$ cat src/rtl/saturating_alu_acc.sv
// Pipelined saturating add/sub/accumulate unit with valid/ready handshakes.
// Optional saturation event counter enabled by defining SAT_EVENT_CNT_EN.
module saturating_alu_acc #(
    parameter int WIDTH  = 8,
    parameter int SIGNED = 0
) (
    input  logic             clk,
    input  logic             rst_n,
    input  logic             clr,
    input  logic             in_valid,
    output logic             in_ready,
    input  logic [1:0]       in_mode,
    input  logic [WIDTH-1:0] in_a,
    input  logic [WIDTH-1:0] in_b,
    output logic             out_valid,
    input  logic             out_ready,
    output logic [WIDTH-1:0] out_data,
    output logic             out_sat_hi,
    output logic             out_sat_lo,
    output logic             sticky_sat,
    output logic [WIDTH-1:0] acc_q
`ifdef SAT_EVENT_CNT_EN
    ,
    output logic [15:0]      sat_cnt
`endif
);

    localparam logic [WIDTH-1:0] MAXV = (SIGNED != 0) ? {1'b0, {(WIDTH-1){1'b1}}} : {WIDTH{1'b1}};
    localparam logic [WIDTH-1:0] MINV = (SIGNED != 0) ? {1'b1, {(WIDTH-1){1'b0}}} : {WIDTH{1'b0}};

    logic             r_out_valid;
    logic [WIDTH-1:0] r_out_data;
    logic             r_sat_hi;
    logic             r_sat_lo;
    logic             r_sticky;
    logic [WIDTH-1:0] r_acc;

    logic             w_xfer;
    logic [WIDTH-1:0] w_acc_eff;
    logic [WIDTH-1:0] w_op1;
    logic [WIDTH-1:0] w_op2;
    logic [WIDTH:0]   w_op1_x;
    logic [WIDTH:0]   w_op2_x;
    logic [WIDTH:0]   w_sum;
    logic             w_hi;
    logic             w_lo;
    logic [WIDTH-1:0] w_res;

    assign in_ready  = !r_out_valid || out_ready;
    assign w_xfer    = in_valid && in_ready;
    // A clear in the same cycle as an accumulate makes the operation see zero.
    assign w_acc_eff = clr ? '0 : r_acc;
    assign w_op1     = in_mode[1] ? w_acc_eff : in_a;
    assign w_op2     = in_mode[1] ? in_a : in_b;

    always_comb begin
        w_op1_x = {1'b0, w_op1};
        w_op2_x = {1'b0, w_op2};
        if (SIGNED != 0) begin
            w_op1_x = {w_op1[WIDTH-1], w_op1};
            w_op2_x = {w_op2[WIDTH-1], w_op2};
        end
    end

    assign w_sum = in_mode[0] ? (w_op1_x - w_op2_x) : (w_op1_x + w_op2_x);

    // Unsigned: the extra bit is a carry on add and a borrow on subtract.
    // Signed: the extra bit disagreeing with the MSB means out of range, its value gives direction.
    always_comb begin
        w_hi = 1'b0;
        w_lo = 1'b0;
        if (SIGNED != 0) begin
            w_hi = (w_sum[WIDTH] != w_sum[WIDTH-1]) && !w_sum[WIDTH];
            w_lo = (w_sum[WIDTH] != w_sum[WIDTH-1]) &&  w_sum[WIDTH];
        end else begin
            w_hi = w_sum[WIDTH] && !in_mode[0];
            w_lo = w_sum[WIDTH] &&  in_mode[0];
        end
    end

    always_comb begin
        w_res = w_sum[WIDTH-1:0];
        if (w_hi)      w_res = MAXV;
        else if (w_lo) w_res = MINV;
    end

    always_ff @(posedge clk) begin
        if (!rst_n) begin
            r_out_valid <= 1'b0;
            r_out_data  <= '0;
            r_sat_hi    <= 1'b0;
            r_sat_lo    <= 1'b0;
            r_sticky    <= 1'b0;
            r_acc       <= '0;
        end else begin
            if (w_xfer) begin
                r_out_valid <= 1'b1;
                r_out_data  <= w_res;
                r_sat_hi    <= w_hi;
                r_sat_lo    <= w_lo;
            end else if (out_ready) begin
                r_out_valid <= 1'b0;
            end

            if (w_xfer)   r_acc <= w_res;
            else if (clr) r_acc <= '0;

            if (w_xfer && (w_hi || w_lo)) r_sticky <= 1'b1;
            else if (clr)                 r_sticky <= 1'b0;
        end
    end

`ifdef SAT_EVENT_CNT_EN
    logic [15:0] r_sat_cnt;

    always_ff @(posedge clk) begin
        if (!rst_n) begin
            r_sat_cnt <= '0;
        end else if (w_xfer && (w_hi || w_lo)) begin
            if (clr)                      r_sat_cnt <= 16'd1;
            else if (r_sat_cnt != 16'hFFFF) r_sat_cnt <= r_sat_cnt + 16'd1;
        end else if (clr) begin
            r_sat_cnt <= '0;
        end
    end

    assign sat_cnt = r_sat_cnt;
`endif

    assign out_valid  = r_out_valid;
    assign out_data   = r_out_data;
    assign out_sat_hi = r_sat_hi;
    assign out_sat_lo = r_sat_lo;
    assign sticky_sat = r_sticky;
    assign acc_q      = r_acc;

endmodule
$ cat config.mk
export PLATFORM = asap7
export DESIGN_NAME = saturating_alu_acc
export DESIGN_NICKNAME = d
export VERILOG_FILES = /design/src/rtl/saturating_alu_acc.sv
export SDC_FILE = /design/constraint.sdc
export NUM_CORES = 1
export LEC_CHECK = 0
export CAP_MARGIN = 20
export CORE_MARGIN = 0.5
export CORE_UTILIZATION = 25
export CORNER = WC
export DETAILED_ROUTE_END_ITERATION = 8
export DONT_BUFFER_PORTS = 1
export GPL_TIMING_DRIVEN = 0
export HOLD_SLACK_MARGIN = 10.0
export MAX_ROUTING_LAYER = M5
export PLACE_DENSITY = 0.37
export RECOVER_POWER = 25
export SYNTH_ARGS = -nofsm -noshare
export SYNTH_HDL_FRONTEND = slang
export SYNTH_SLANG_ARGS = --single-unit
$ cat constraint.sdc
# times in ps, capacitances in fF
create_clock -name clk -period 980 [get_ports clk]
set_input_delay 196 -clock clk [delete_from_list [all_inputs] [get_ports clk]]
set_output_delay 196 -clock clk [all_outputs]
set_load 5 [all_outputs]
### Word-level counts from Yosys, hierarchy flattened

Index checks and enable logic that the tools add are counted.

| word-level totals | value |
|---|---|
| memory bits (writable) | 0 |
| latch bits | 0 |
| memory bits (read-only) | 0 |
| memories kept | 0 |
| output and inout port bits | 21 |
| input bits | 23 |
| register bits after elaboration | 20 |

| cells by class | value |
|---|---|
| multiply operators | 0 |
| equal/unequal tests | 0 |
| shifts and indexed selects | 0 |
| order comparisons | 0 |
| divide/modulo/power cells | 0 |
| reductions and logical operators | 10 |
| add/subtract/negate cells | 2 |
| bitwise logic cells | 0 |
| muxes and demuxes | 11 |

Operators by type and width:

| kind | number |
|---|---|
| 2-to-1 mux 8 bit | 6 |
| adder 8 x 8 -> 9 bit | 1 |
| 2-to-1 mux 9 bit | 1 |
| subtractor 8 x 8 -> 9 bit | 1 |
| logical AND 1 bit | 4 |
| 2-to-1 mux 1 bit | 4 |
| nonzero test 2 bit | 2 |
| logical NOT 1 bit | 2 |
| logical OR 1 bit | 2 |

### Logic depth before layout (Yosys ltp)

Gate-level depths: netlist of the first run.

| depth | value |
|---|---|
| word-level depth | 8 |
| mapped depth | 17 |
| mapped depth without buffers | 16 |

### Worst setup path before layout of the first run

OpenSTA, ideal clock, no wires.

| timing | value |
|---|---|
| kind | in2reg |
| from | input in_mode[0] |
| to | register r_acc[7] (netlist: acc_q[7]) |
| setup time | 30.0 ps |
| stages on the path | 17 |
| buffers on the path | 1 |
| path slack | 59.4 ps |
| arrival time | 890.6 ps |
| path through | BUFx2 -> INVx1 -> NAND2x1 -> XNOR2x2 -> AO21x1 -> FAx1 -> INVx1 -> FAx1 -> INVx1 -> OA211x2 -> OA211x2 -> AOI211x1 -> AO33x2 -> OA211x2 -> NOR3x1 -> OR5x1 -> NAND2x1 |

| on the way | value |
|---|---|
| cells in the longest elaborated chain, start to end | 5 |

RTL lines:

| element | line | RTL |
|---|---|---|
| from (decl) | 12 | `input logic [1:0] in_mode,` |
| 2-to-1 mux 9 bit | 65 | `assign w_sum = in_mode[0] ? (w_op1_x - w_op2_x) : (w_op1_x + w_op2_x);` |
| logical AND 1 bit | 77 | `w_lo = w_sum[WIDTH] && in_mode[0];` |
| 2-to-1 mux 8 bit | 84 | `else if (w_lo) w_res = MINV;` |
| 2-to-1 mux 8 bit * | 83 | `if (w_hi) w_res = MAXV;` |
| 2-to-1 mux 8 bit * | 105 | `if (w_xfer) r_acc <= w_res;` |
| to (signal assigned) | 105 |  |
| to (decl) | 36 | `logic [WIDTH-1:0] r_acc;` |

Mark *: on every way between the ends. The rest lies on a longest branch, timed or not.
A chain may end at the register's enable or synchronous reset.

### Final worst setup path of the first run

| timing | value |
|---|---|
| from | input in_mode[0] |
| to | register r_out_data[7] (netlist: out_data[7]) |

| on the way | value |
|---|---|
| cells in the longest elaborated chain, start to end | 4 |

RTL lines:

| element | line | RTL |
|---|---|---|
| 2-to-1 mux 9 bit | 65 |  |
| logical AND 1 bit | 77 |  |
| 2-to-1 mux 8 bit | 84 |  |
| 2-to-1 mux 8 bit * | 83 |  |
| to (signal assigned) | 98 | `r_out_data <= w_res;` |
| to (decl) | 32 | `logic [WIDTH-1:0] r_out_data;` |

Marked as above.

==> results of run 1 <==
per-stage QoR:
stage,utilization,hold WS [ps],cells,setup WS [ps]
final,0.281,113,316,94.6
after global routing,0.281,107,316,60.7
after CTS,0.281,112,316,89.4
after detailed placement,0.278,114,312,7.95
after global placement,0.278,114,312,5.16
after floorplan,-,110,236,59.4
power by group through the flow:
stage               Sequential (mW)  Clock [mW]  Combinational, mW
finish                       0.0237     0.00898             0.0315
global route                 0.0239      0.0101             0.0333
CTS                          0.0238     0.00939             0.0320
detailed placement           0.0246           0             0.0319
global placement             0.0246           0             0.0319
floorplan                    0.0244           0             0.0291
worst reg2reg max path, delay by kind of cell (launching register included):
family | cells | stage delay, ps
compound gates | 6 | 271
fa+ha+maj | 2 | 90
buf+inv | 3 | 119
flops | 1 | 95
simple gates | 4 | 193
cells by family after synthesis:
logic type,count (synthesis),share of synthesized area
and+or+nand+nor,75,0.257
xor gates and xnor gates,11,0.0652
adders and majority gates,3,0.0223
AOI/OAI and AO/OA,80,0.348
DFF,20,0.212
buffers and inverters,47,0.0954
cells in the final DEF (no fill, tap or decap), types with 4 or more instances in the layout:
cell type,count
NAND2x1,14
AND2x2,7
INVx1,34
AOI211x1,4
AND3x1,13
DFFHQNx1,20
NOR2x1,19
OR2x2,5
AOI21x1,12
BUFx2,11
XNOR2x2,8
AO211x2,4
AO21x1,14
NOR3x1,4
OA211x2,11
OA21x2,26
OR3x1,7
registers in the layout, summed over array words and instances, names as in the netlist:
signal and flops:
out_sat_hi 1, out_sat_lo 1, out_data 8, out_valid 1, acc_q 8, sticky_sat 1
area by class of cell:
class,count,area (um2),share of cell area
Sequential cell,20,5.83,0.194
Clock buffer,3,0.219,0.00729
Multi-Input combinational cell,169,19.0,0.635
Inverter,35,1.55,0.0515
Buffer,12,1.08,0.0360
Clock inverter,1,0.0729,0.00243
Tap cell,76,2.22,0.0739
final timing paths:
| path | end | slack (ps) | cells after the start |
|---|---|---|---|
| setup / recovery | out_data[7]$_SDFFE_PN0P_ | 95 | 17 |
| hold / removal | acc_q[1]$_SDFF_PN0_ | 113 | 2 |
| setup reg to reg | out_data[7]$_SDFFE_PN0P_ | 196 | 15 |
| hold reg to reg | acc_q[1]$_SDFF_PN0_ | 113 | 2 |
routing by layer:
metal / wire length, um / GRT usage / part of all wire / up-vias
M1: - / - / - / 807
M2: 259 / 0.127 / 0.43 / 1062
M3: 284 / 0.112 / 0.47 / 71
M4: 46 / 0.0268 / 0.076 / 27
M5: 20 / 0.00933 / 0.033 / 0
M6: 0 / - / 0 / 0
M7: 0 / - / 0 / -
==> metrics.md, run 1 <==
| Metric | Value |
|---|---|
| Power Dens Cells | 2140 nW/um2 |
| DRT Wirelength | 609 um |
| Clock power share | 0.140 |
| Combinational power share | 0.490 |
| Chip width | 11.5 um |
| Syn Nets | 262 |
| Final GP Congestion | 0.540 |
| Worst skew pair latency | 72 ps |
| Slowest stage delay, CP | 86 ps |
| Via Count | 1967 |
| N_diodes | 0 |
| Hold Fails Final Rpt | 0 |
| Remaining global-route overflow | 0 |
| Port buffer count | 0 |
| Hold Path Class | reg -> reg |
| Fin area | 30.0 um2 |
| Synthesized instance count | 236 |
| Maximum vdd drop | 688 uV |
| Yosys top cell area share | 0.212 |
| Arrival time at the worst endpoint | 936 ps |
| Main synth FF type | DFFHQNx1 |
| Register bit count reported by yosys | 20 |
| Worst-path clk slew | 53 ps |
| Wirelength per Cell | 1.93 um |
| CTS resizes | 0 |
| Post-DR vias/cell | 6.22 |
| Synth top area cells | DFFHQNx1 (21%), OA21x2 (9.7%), NOR2x1 (6.0%) |
| Critical path cell sequence | BUFx2, INVx1, NAND2x1, XNOR2x2, AO21x1, FAx1, INVx1, FAx1, INVx1, OA211x2, OA211x2, AOI211x1, AO33x2, OA211x2, NOR3x1, OR5x1, NAND2x1 |
| Leading area contributor after synthesis | DFFHQNx1 |
| CP bufs+invs | 4 |
| Async S/R FF share, synth | 0 |
| Core area | 107 um2 |
| Dpl cell area | 29.7 um2 |
| Number of DRC markers in iteration 0 | 63 |
| Leading cell type by number of instances after synthesis | INVx1 |
| Status | finished, final reports clean |
| Crit-path leading delay family | compound AO/OA/AOI/OAI gates |
| WS Path Type | in -> reg |
| Starting Density | 0.257 |
| Ports | 44 |
| Dpl hpwl | 510 um |
| Iteration count of the initial detailed-routing pass | 2 |
| H-Tree Depth | 1 |
| Actual slew at the worst max-slew pin | 135 ps |
| Sw frac | 0.382 |
| Max frequency | 1.13 GHz |
| Syn Area/Cell | 0.117 um2 |
| Slew Limit Headroom | 0.577 |
| Ys Warns | 1 |
| Area growth, synth to finish | 9.12% |
| Share of cells above drive strength 1 | 0.346 |
| First-pass GRT wire length | 966 um |
| Cell leakage power | 312 nW |
| Antenna-violating nets left | 0 |
| Sequential Power Share | 0.370 |
| Overall Power | 64.2 uW |
| Net switching power | 24.5 uW |
| CP startpoint kind | input pin |
| Vias in the first global route | 1917 |
| # rows | 38 |
| # DRC | 0 |
| Clk buf depth | 2 |
| Layout Skew | 9.51 ps |
| Fin. max-slew vios | 0 |
| Seq/Total Area, Yosys | 0.212 |
| Hold_buf cts | 0 |
| Final setup TNS | 0 ps |
| Worst-path maximum fanout | 10 |
| Gr usage total | 0.0735 |
| Die Footprint | 132 um2 |
| Final setup fails | 0 |
| Type of destination of the critical path | flop |
| Fillers | 535 |
| Die Span Y | 11.5 um |
| Synth cell types | 36 |
| CTS tree | done |
| Clock Tree Root | BUFx2 |
| Top cells by count, synth | INVx1 (34), OA21x2 (26), DFFHQNx1 (20) |
| CP max stage cell | OR5x1 |
| RSZ-0062 raised after global routing | no |
| CTS sink count | 20 |
| Largest net degree at the start of global routing | 13 |
| Min cycle time layout | 885 ps |
| Pint | 39.4 uW |
| Nets | 267 |
| Final Cycle Share | 0.903 |
| Max-cap violations | 0 |
| TritonCTS Buffers | 3 |
| WP data required | 1031 ps |
| Start point of the critical path | in_mode[0] |
| Min-delay src | acc_q[1]$_SDFF_PN0_ |
| Area of the mapped netlist | 27.5 um2 |
| Setup repair bufs after CTS | 0 |
| FF-to-FF Start | acc_q[1]$_SDFF_PN0_ |
Note: power is estimated with default switching activity, not from simulation.
==> run 2: changes to the inputs <==
Settings changed: GPL_TIMING_DRIVEN 0 to 1.
==> run 2 against run 1 <==
Effect of this change:
- register-to-register slack is essentially flat
- combinational power down 5%
- first-iteration DRC count is 44% lower
- wire length shrank 2.3%
- fmax is 8.6% higher
- non-clock buffer count down 11
- via count shrank 1.5%
- critical path depth decreased by 1
- critical path type unchanged
- largest power group unchanged
- highest routed layer unchanged
==> metrics.md, run 2 (synthesized netlist as in run 1, its figures left out) <==
| Metric | Value |
|---|---|
| Status | finished, final reports clean (unchanged) |
| Post-DR vias/cell | 6.35 (was 6.22) |
| Final GP Congestion | 0.537 (was 0.540) |
| Clock Tree Root | BUFx2 (unchanged) |
| Area growth, synth to finish | 5.62% (was 9.12%) |
| Final setup fails | 0 (unchanged) |
| # rows | 38 (unchanged) |
| FF-to-FF Start | acc_q[1]$_SDFF_PN0_ (unchanged) |
| DRT Wirelength | 595 um (was 609 um) |
| Share of cells above drive strength 1 | 0.314 (was 0.346) |
| Clk buf depth | 2 (unchanged) |
| Number of DRC markers in iteration 0 | 35 (was 63) |
| Busiest layer in global routing | M2 (unchanged) |
| Die Footprint | 132 um2 (unchanged) |
| Overall Power | 63.7 uW (was 64.2 uW) |
| Final setup TNS | 0 ps (unchanged) |
| Cell leakage power | 296 nW (was 312 nW) |
| WS Path Type | in -> reg (unchanged) |
| Final Cycle Share | 0.832 (was 0.903) |
| Most common cell after layout, fill and taps aside | INVx1 (unchanged) |
| CTS resizes | 0 (unchanged) |
| Setup ws final | 165 ps (was 94.6 ps) |
| CTS tree | done (unchanged) |
| Port buffer count | 0 (unchanged) |
| N_diodes | 0 (unchanged) |
| Wirelength per Cell | 1.95 um (was 1.93 um) |
| Starting Density | 0.257 (unchanged) |
| Remaining global-route overflow | 0 (unchanged) |
| Layout Skew | 6.98 ps (was 9.51 ps) |
| Place WS | 83.8 ps (was 7.95 ps) |
| Maximum vdd drop | 671 uV (was 688 uV) |
| Via Count | 1938 (was 1967) |
| Core area | 107 um2 (unchanged) |
| CP max stage cell | OR5x1 (unchanged) |
| Nets | 256 (was 267) |
| Hold Fails Final Rpt | 0 (unchanged) |
| WP data required | 1030 ps (was 1031 ps) |
| Fin. max-slew vios | 0 (unchanged) |
| RSZ-0062 raised after global routing | no (unchanged) |
| Most frequent cells in the layout | INVx1 (34), OA21x2 (26), DFFHQNx1 (20) (unchanged) |
| Max frequency | 1.23 GHz (was 1.13 GHz) |
| CP startpoint kind | input pin (unchanged) |
| H-Tree Depth | 1 (unchanged) |
| Start point of the critical path | in_mode[0] (unchanged) |
| Chip width | 11.5 um (unchanged) |
| Slowest stage delay, CP | 85 ps (was 86 ps) |
| CTS sink count | 20 (unchanged) |
| Arrival time at the worst endpoint | 865 ps (was 936 ps) |
| First-pass GRT wire length | 918 um (was 966 um) |
| Die Span Y | 11.5 um (unchanged) |
| Crit-path leading delay family | compound AO/OA/AOI/OAI gates (unchanged) |
| Ports | 44 (unchanged) |
| Iteration count of the initial detailed-routing pass | 2 (unchanged) |
| Slew Limit Headroom | 0.566 (was 0.577) |
| Critical path cell sequence | INVx1, NAND2x1, XNOR2x2, AO21x1, FAx1, INVx1, FAx1, INVx1, OA211x2, OA211x2, AOI211x1, AO33x2, OA211x2, NOR3x1, OR5x1, NAND2x1 (was BUFx2, INVx1, NAND2x1, XNOR2x2, AO21x1, FAx1, INVx1, FAx1, INVx1, OA211x2, OA211x2, AOI211x1, AO33x2, OA211x2, NOR3x1, OR5x1, NAND2x1) |
| Max-cap violations | 0 (unchanged) |
| Actual slew at the worst max-slew pin | 139 ps (was 135 ps) |
| Worst-path maximum fanout | 12 (was 10) |
| # DRC | 0 (unchanged) |
| Dpl hpwl | 490 um (was 510 um) |
| Worst-path clk slew | 58 ps (was 53 ps) |
| Worst skew pair latency | 70 ps (was 72 ps) |
| Power Dens Cells | 2190 nW/um2 (was 2140 nW/um2) |
| Hold_buf cts | 0 (unchanged) |
| M3 Usage GRT | 0.107 (was 0.112) |
| Setup repair bufs after CTS | 0 (unchanged) |
| Hold Path Class | reg -> reg (unchanged) |
| Min cycle time layout | 815 ps (was 885 ps) |
| M4 Use GR | 0.0223 (was 0.0268) |
| Min-delay src | out_data[6]$_SDFFE_PN0P_ (was acc_q[1]$_SDFF_PN0_) |
| CP bufs+invs | 3 (was 4) |
| M2 Use GR | 0.121 (was 0.127) |
| Antenna-violating nets left | 0 (unchanged) |
| Largest net degree at the start of global routing | 24 (was 13) |
| Type of destination of the critical path | flop (unchanged) |
| Vias in the first global route | 1906 (was 1917) |
| Gr usage total | 0.0694 (was 0.0735) |
| Final core utilization | 0.272 (was 0.281) |
| TritonCTS Buffers | 3 (unchanged) |
## run 2: cell count changes in the layout (fill, tap and decap cells not counted), sizes merged
| cell | before | now |
|---|---|---|
| BUF | 15 | 5 |
| INV | 36 | 35 |
## run 2: cell type report
type | count | area, um2
fillers | 545 | 77.9
multi-input cells | 169 | 19.0
flip-flops and latches | 20 | 5.83
well taps | 76 | 2.22
inverters | 35 | 1.55
clock buffers | 4 | 0.335
repair buffers | 1 | 0.0729
## run 2: worst paths after layout
kind | to | slack [ps] | cells past startpoint
worst min register to register | out_data[6]$_SDFFE_PN0P_ | 113 | 2
worst max-delay path | out_data[7]$_SDFFE_PN0P_ | 165 | 16
worst min-delay path | out_data[6]$_SDFFE_PN0P_ | 113 | 2
worst max register to register | out_data[7]$_SDFFE_PN0P_ | 195 | 15
## run 2: per-stage QoR
step	hold slack [ps]	std cells	instance area [um2]
after CTS	114	305	29.0
after detailed placement	114	301	28.7
final	113	305	29.0
after global routing	112	305	29.0
after floorplan	110	236	27.5
after global placement	115	301	28.7
## run 2: routing by layer
metal	routed length, um	up-vias
M1	-	786
M2	261	1054
M3	279	73
M4	32	25
M5	21	0
M6	0	0
M7	0	-
## run 2: power breakdown
group          total (mW)  internal (mW)  switching (mW)
Clock              0.0100        0.00391         0.00612
Sequential         0.0237         0.0223         0.00134
Combinational      0.0299         0.0135          0.0162
## run 2: worst min-delay path: cells and delay by family, from the launching register on
kind / cells / cell delay (ps)
AO/OA/AOI/OAI: 1 / 37
AND/OR/NAND/NOR: 1 / 20
flip-flops: 1 / 88
==> run 3: changes to the inputs <==
Settings changed: ABC_AREA set to 1.
Clock period 980 ps to 795 ps, I/O delays scaled along.
==> run 3 against run 2 <==
Effect of this change:
- area after synthesis shrank 4.9%
- highest routed layer unchanged
- non-clock buffer count grew 6
- cell count grew 1.6%
==> metrics.md, run 3 <==
| Metric | Value |
|---|---|
| Nets | 263 (was 256) |
| Share of cells above drive strength 1 | 0.169 (was 0.314) |
| Dpl cell area | 27.8 um2 (was 28.7 um2) |
| Setup repair bufs after CTS | 0 (unchanged) |
| Maximum vdd drop | 551 uV (was 671 uV) |
| Yosys top cell area share | 0.223 (was 0.212) |
| Overall Power | 78.7 uW (was 63.7 uW) |
| Type of destination of the critical path | flop (unchanged) |
| WP data required | 840 ps (was 1030 ps) |
| H-Tree Depth | 1 (unchanged) |
| Leading area contributor after synthesis | DFFHQNx1 (unchanged) |
| # rows | 37 (was 38) |
| Synthesized instance count | 234 (was 236) |
| Power Dens Cells | 2800 nW/um2 (was 2190 nW/um2) |
| Hold Path Class | in -> reg (was reg -> reg) |
| Remaining global-route overflow | 0 (unchanged) |
| Final setup fails | 0 (unchanged) |
| Vias in the first global route | 1682 (was 1906) |
| Place WS | 42.2 ps (was 83.8 ps) |
| Area of the mapped netlist | 26.1 um2 (was 27.5 um2) |
| Antenna-violating nets left | 0 (unchanged) |
| Chip width | 11.2 um (was 11.5 um) |
| Port buffer count | 0 (unchanged) |
| Dpl hpwl | 432 um (was 490 um) |
| Final Cycle Share | 0.876 |
| CTS resizes | 0 (unchanged) |
| Register bit count reported by yosys | 20 (unchanged) |
| Max-cap violations | 0 (unchanged) |
| Setup ws final | 98.6 ps (was 165 ps) |
| # DRC | 0 (unchanged) |
| Ys Warns | 1 (unchanged) |
| Main synth FF type | DFFHQNx1 (unchanged) |
| Syn Nets | 260 (was 262) |
| Ports | 44 (unchanged) |
| Cell leakage power | 266 nW (was 296 nW) |
| Fillers | 511 (was 545) |
| Area growth, synth to finish | 7.58% (was 5.62%) |
| Syn Area/Cell | 0.112 um2 (was 0.117 um2) |
| Clock Tree Root | BUFx2 (unchanged) |
| Starting Density | 0.258 (was 0.257) |
| Async S/R FF share, synth | 0 (unchanged) |
| Status | finished, final reports clean (unchanged) |
| Max frequency | 1.44 GHz |
| Top cells by count, synth | INVx1 (48), AOI21x1 (30), OAI21x1 (29) (was INVx1 (34), OA21x2 (26), DFFHQNx1 (20)) |
| Synth cell types | 25 (was 36) |
| Iteration count of the initial detailed-routing pass | 2 (unchanged) |
| Worst skew pair latency | 72 ps (was 70 ps) |
| Final GP Congestion | 0.541 (was 0.537) |
| CTS sink count | 20 (unchanged) |
| Fin area | 28.1 um2 (was 29.0 um2) |
| Worst-path clk slew | 60 ps (was 58 ps) |
| Number of DRC markers in iteration 0 | 24 (was 35) |
| Via Count | 1777 (was 1938) |
| DRT Wirelength | 512 um (was 595 um) |
| Most frequent cells in the layout | INVx1 (48), AOI21x1 (30), OAI21x1 (29) (was INVx1 (34), OA21x2 (26), DFFHQNx1 (20)) |
| Fin. max-slew vios | 0 (unchanged) |
| CP startpoint kind | flop (was input pin) |
| N_diodes | 0 (unchanged) |
| Final setup TNS | 0 ps (unchanged) |
| Seq/Total Area, Yosys | 0.223 (was 0.212) |
| RSZ-0062 raised after global routing | no (unchanged) |
| Clk buf depth | 2 (unchanged) |
| TritonCTS Buffers | 3 (unchanged) |
| Actual slew at the worst max-slew pin | 170 ps (was 139 ps) |
| Hold Fails Final Rpt | 0 (unchanged) |
| Arrival time at the worst endpoint | 741 ps (was 865 ps) |
| Gr usage total | 0.0665 (was 0.0694) |
| Most common cell after layout, fill and taps aside | INVx1 (unchanged) |
| Synth top area cells | DFFHQNx1 (22%), AOI21x1 (13%), OAI21x1 (13%) (was DFFHQNx1 (21%), OA21x2 (9.7%), NOR2x1 (6.0%)) |
| Min cycle time layout | 696 ps |
| Die Footprint | 126 um2 (was 132 um2) |
| First-pass GRT wire length | 817 um (was 918 um) |
| Largest net degree at the start of global routing | 25 (was 24) |
| Slew Limit Headroom | 0.470 (was 0.566) |
| WS Path Type | reg -> reg (was in -> reg) |
| Wirelength per Cell | 1.65 um (was 1.95 um) |
| Register Area | 5.83 um2 (unchanged) |
| Worst-path maximum fanout | 9 (was 12) |
| Layout Skew | 9.63 ps (was 6.98 ps) |
| Post-DR vias/cell | 5.73 (was 6.35) |
| Core area | 101 um2 (was 107 um2) |
| Hold_buf cts | 0 (unchanged) |
| Die Span Y | 11.2 um (was 11.5 um) |
| Multi-input logic area | 17.0 um2 (was 19.0 um2) |
| Leading cell type by number of instances after synthesis | INVx1 (unchanged) |
| CTS tree | done (unchanged) |
[run 3: cell types whose count changed after synthesis, moves of 10 or more]
cell     change
OAI21x1     +28
OA21x2      -20
AOI21x1     +18
INVx1       +14
OA211x2     -11
AND3x1      -10
[run 3: power breakdown]
part / switching (mW) / internal, mW
registers: 0.00148 / 0.0279
clock network: 0.00755 / 0.00349
logic: 0.0244 / 0.0137
[run 3: metal layers]
| layer | track usage | share of wire | vias to the layer above | routed length [um] |
|---|---|---|---|---|
| M7 | - | 0 | - | 0 |
| M6 | - | 0 | 0 | 0 |
| M5 | 0.0174 | 0.051 | 0 | 26 |
| M3 | 0.0934 | 0.42 | 68 | 217 |
| M4 | 0.0113 | 0.049 | 25 | 25 |
| M2 | 0.128 | 0.47 | 945 | 243 |
| M1 | - | - | 739 | - |
[run 3: area by class of cell]
class                   instances  share of cell area
clock inverters                 1             0.00259
multi-input cells             154               0.605
flip-flops and latches         20               0.207
well taps                      74              0.0767
repair buffers                  7              0.0187
clock buffers                   3             0.00778
inverters                      51              0.0819
[run 3: metrics by stage]
step           std cells  hold WS [ps]   util
5_1_grt              310          73.8  0.277
3_3_place_gp         306          92.8  0.274
4_1_cts              310          78.4  0.277
3_5_place_dp         306          91.7  0.274
2_1_floorplan        234          82.8      -
6_report             310          80.4  0.277
[run 3: kinds of logic after synthesis]
logic type      count (synthesis)  synth area share
compound gates                 84             0.354
xor+xnor                        7            0.0429
fa+ha+maj                       3            0.0234
buf+inv                        60             0.126
flops                          20             0.223
simple gates                   60             0.231
[run 3: worst paths after layout]
check / from / end / slack [ps] / cells past startpoint
setup / recovery: acc_q[0]$_SDFF_PN0_ / out_data[7]$_SDFFE_PN0P_ / 99 / 16
hold / removal: rst_n / out_sat_hi$_SDFFE_PN0P_ / 80 / 1
hold reg to reg: out_sat_lo$_SDFFE_PN0P_ / out_sat_lo$_SDFFE_PN0P_ / 89 / 1
setup reg to reg: acc_q[0]$_SDFF_PN0_ / out_data[7]$_SDFFE_PN0P_ / 99 / 16
[run 3: critical path, cell delays in order (launching register included)]
cell      delay, ps
DFFHQNx1         94
INVx1            55
AO21x1           45
OAI21x1          22
AND2x2           37
FAx1             32
INVx1            29
FAx1             59
FAx1             51
INVx1            27
AOI21x1          21
OAI21x1          30
AOI21x1          41
AOI21x1          23
BUFx3            51
AOI21x1          31
AOI21x1          20
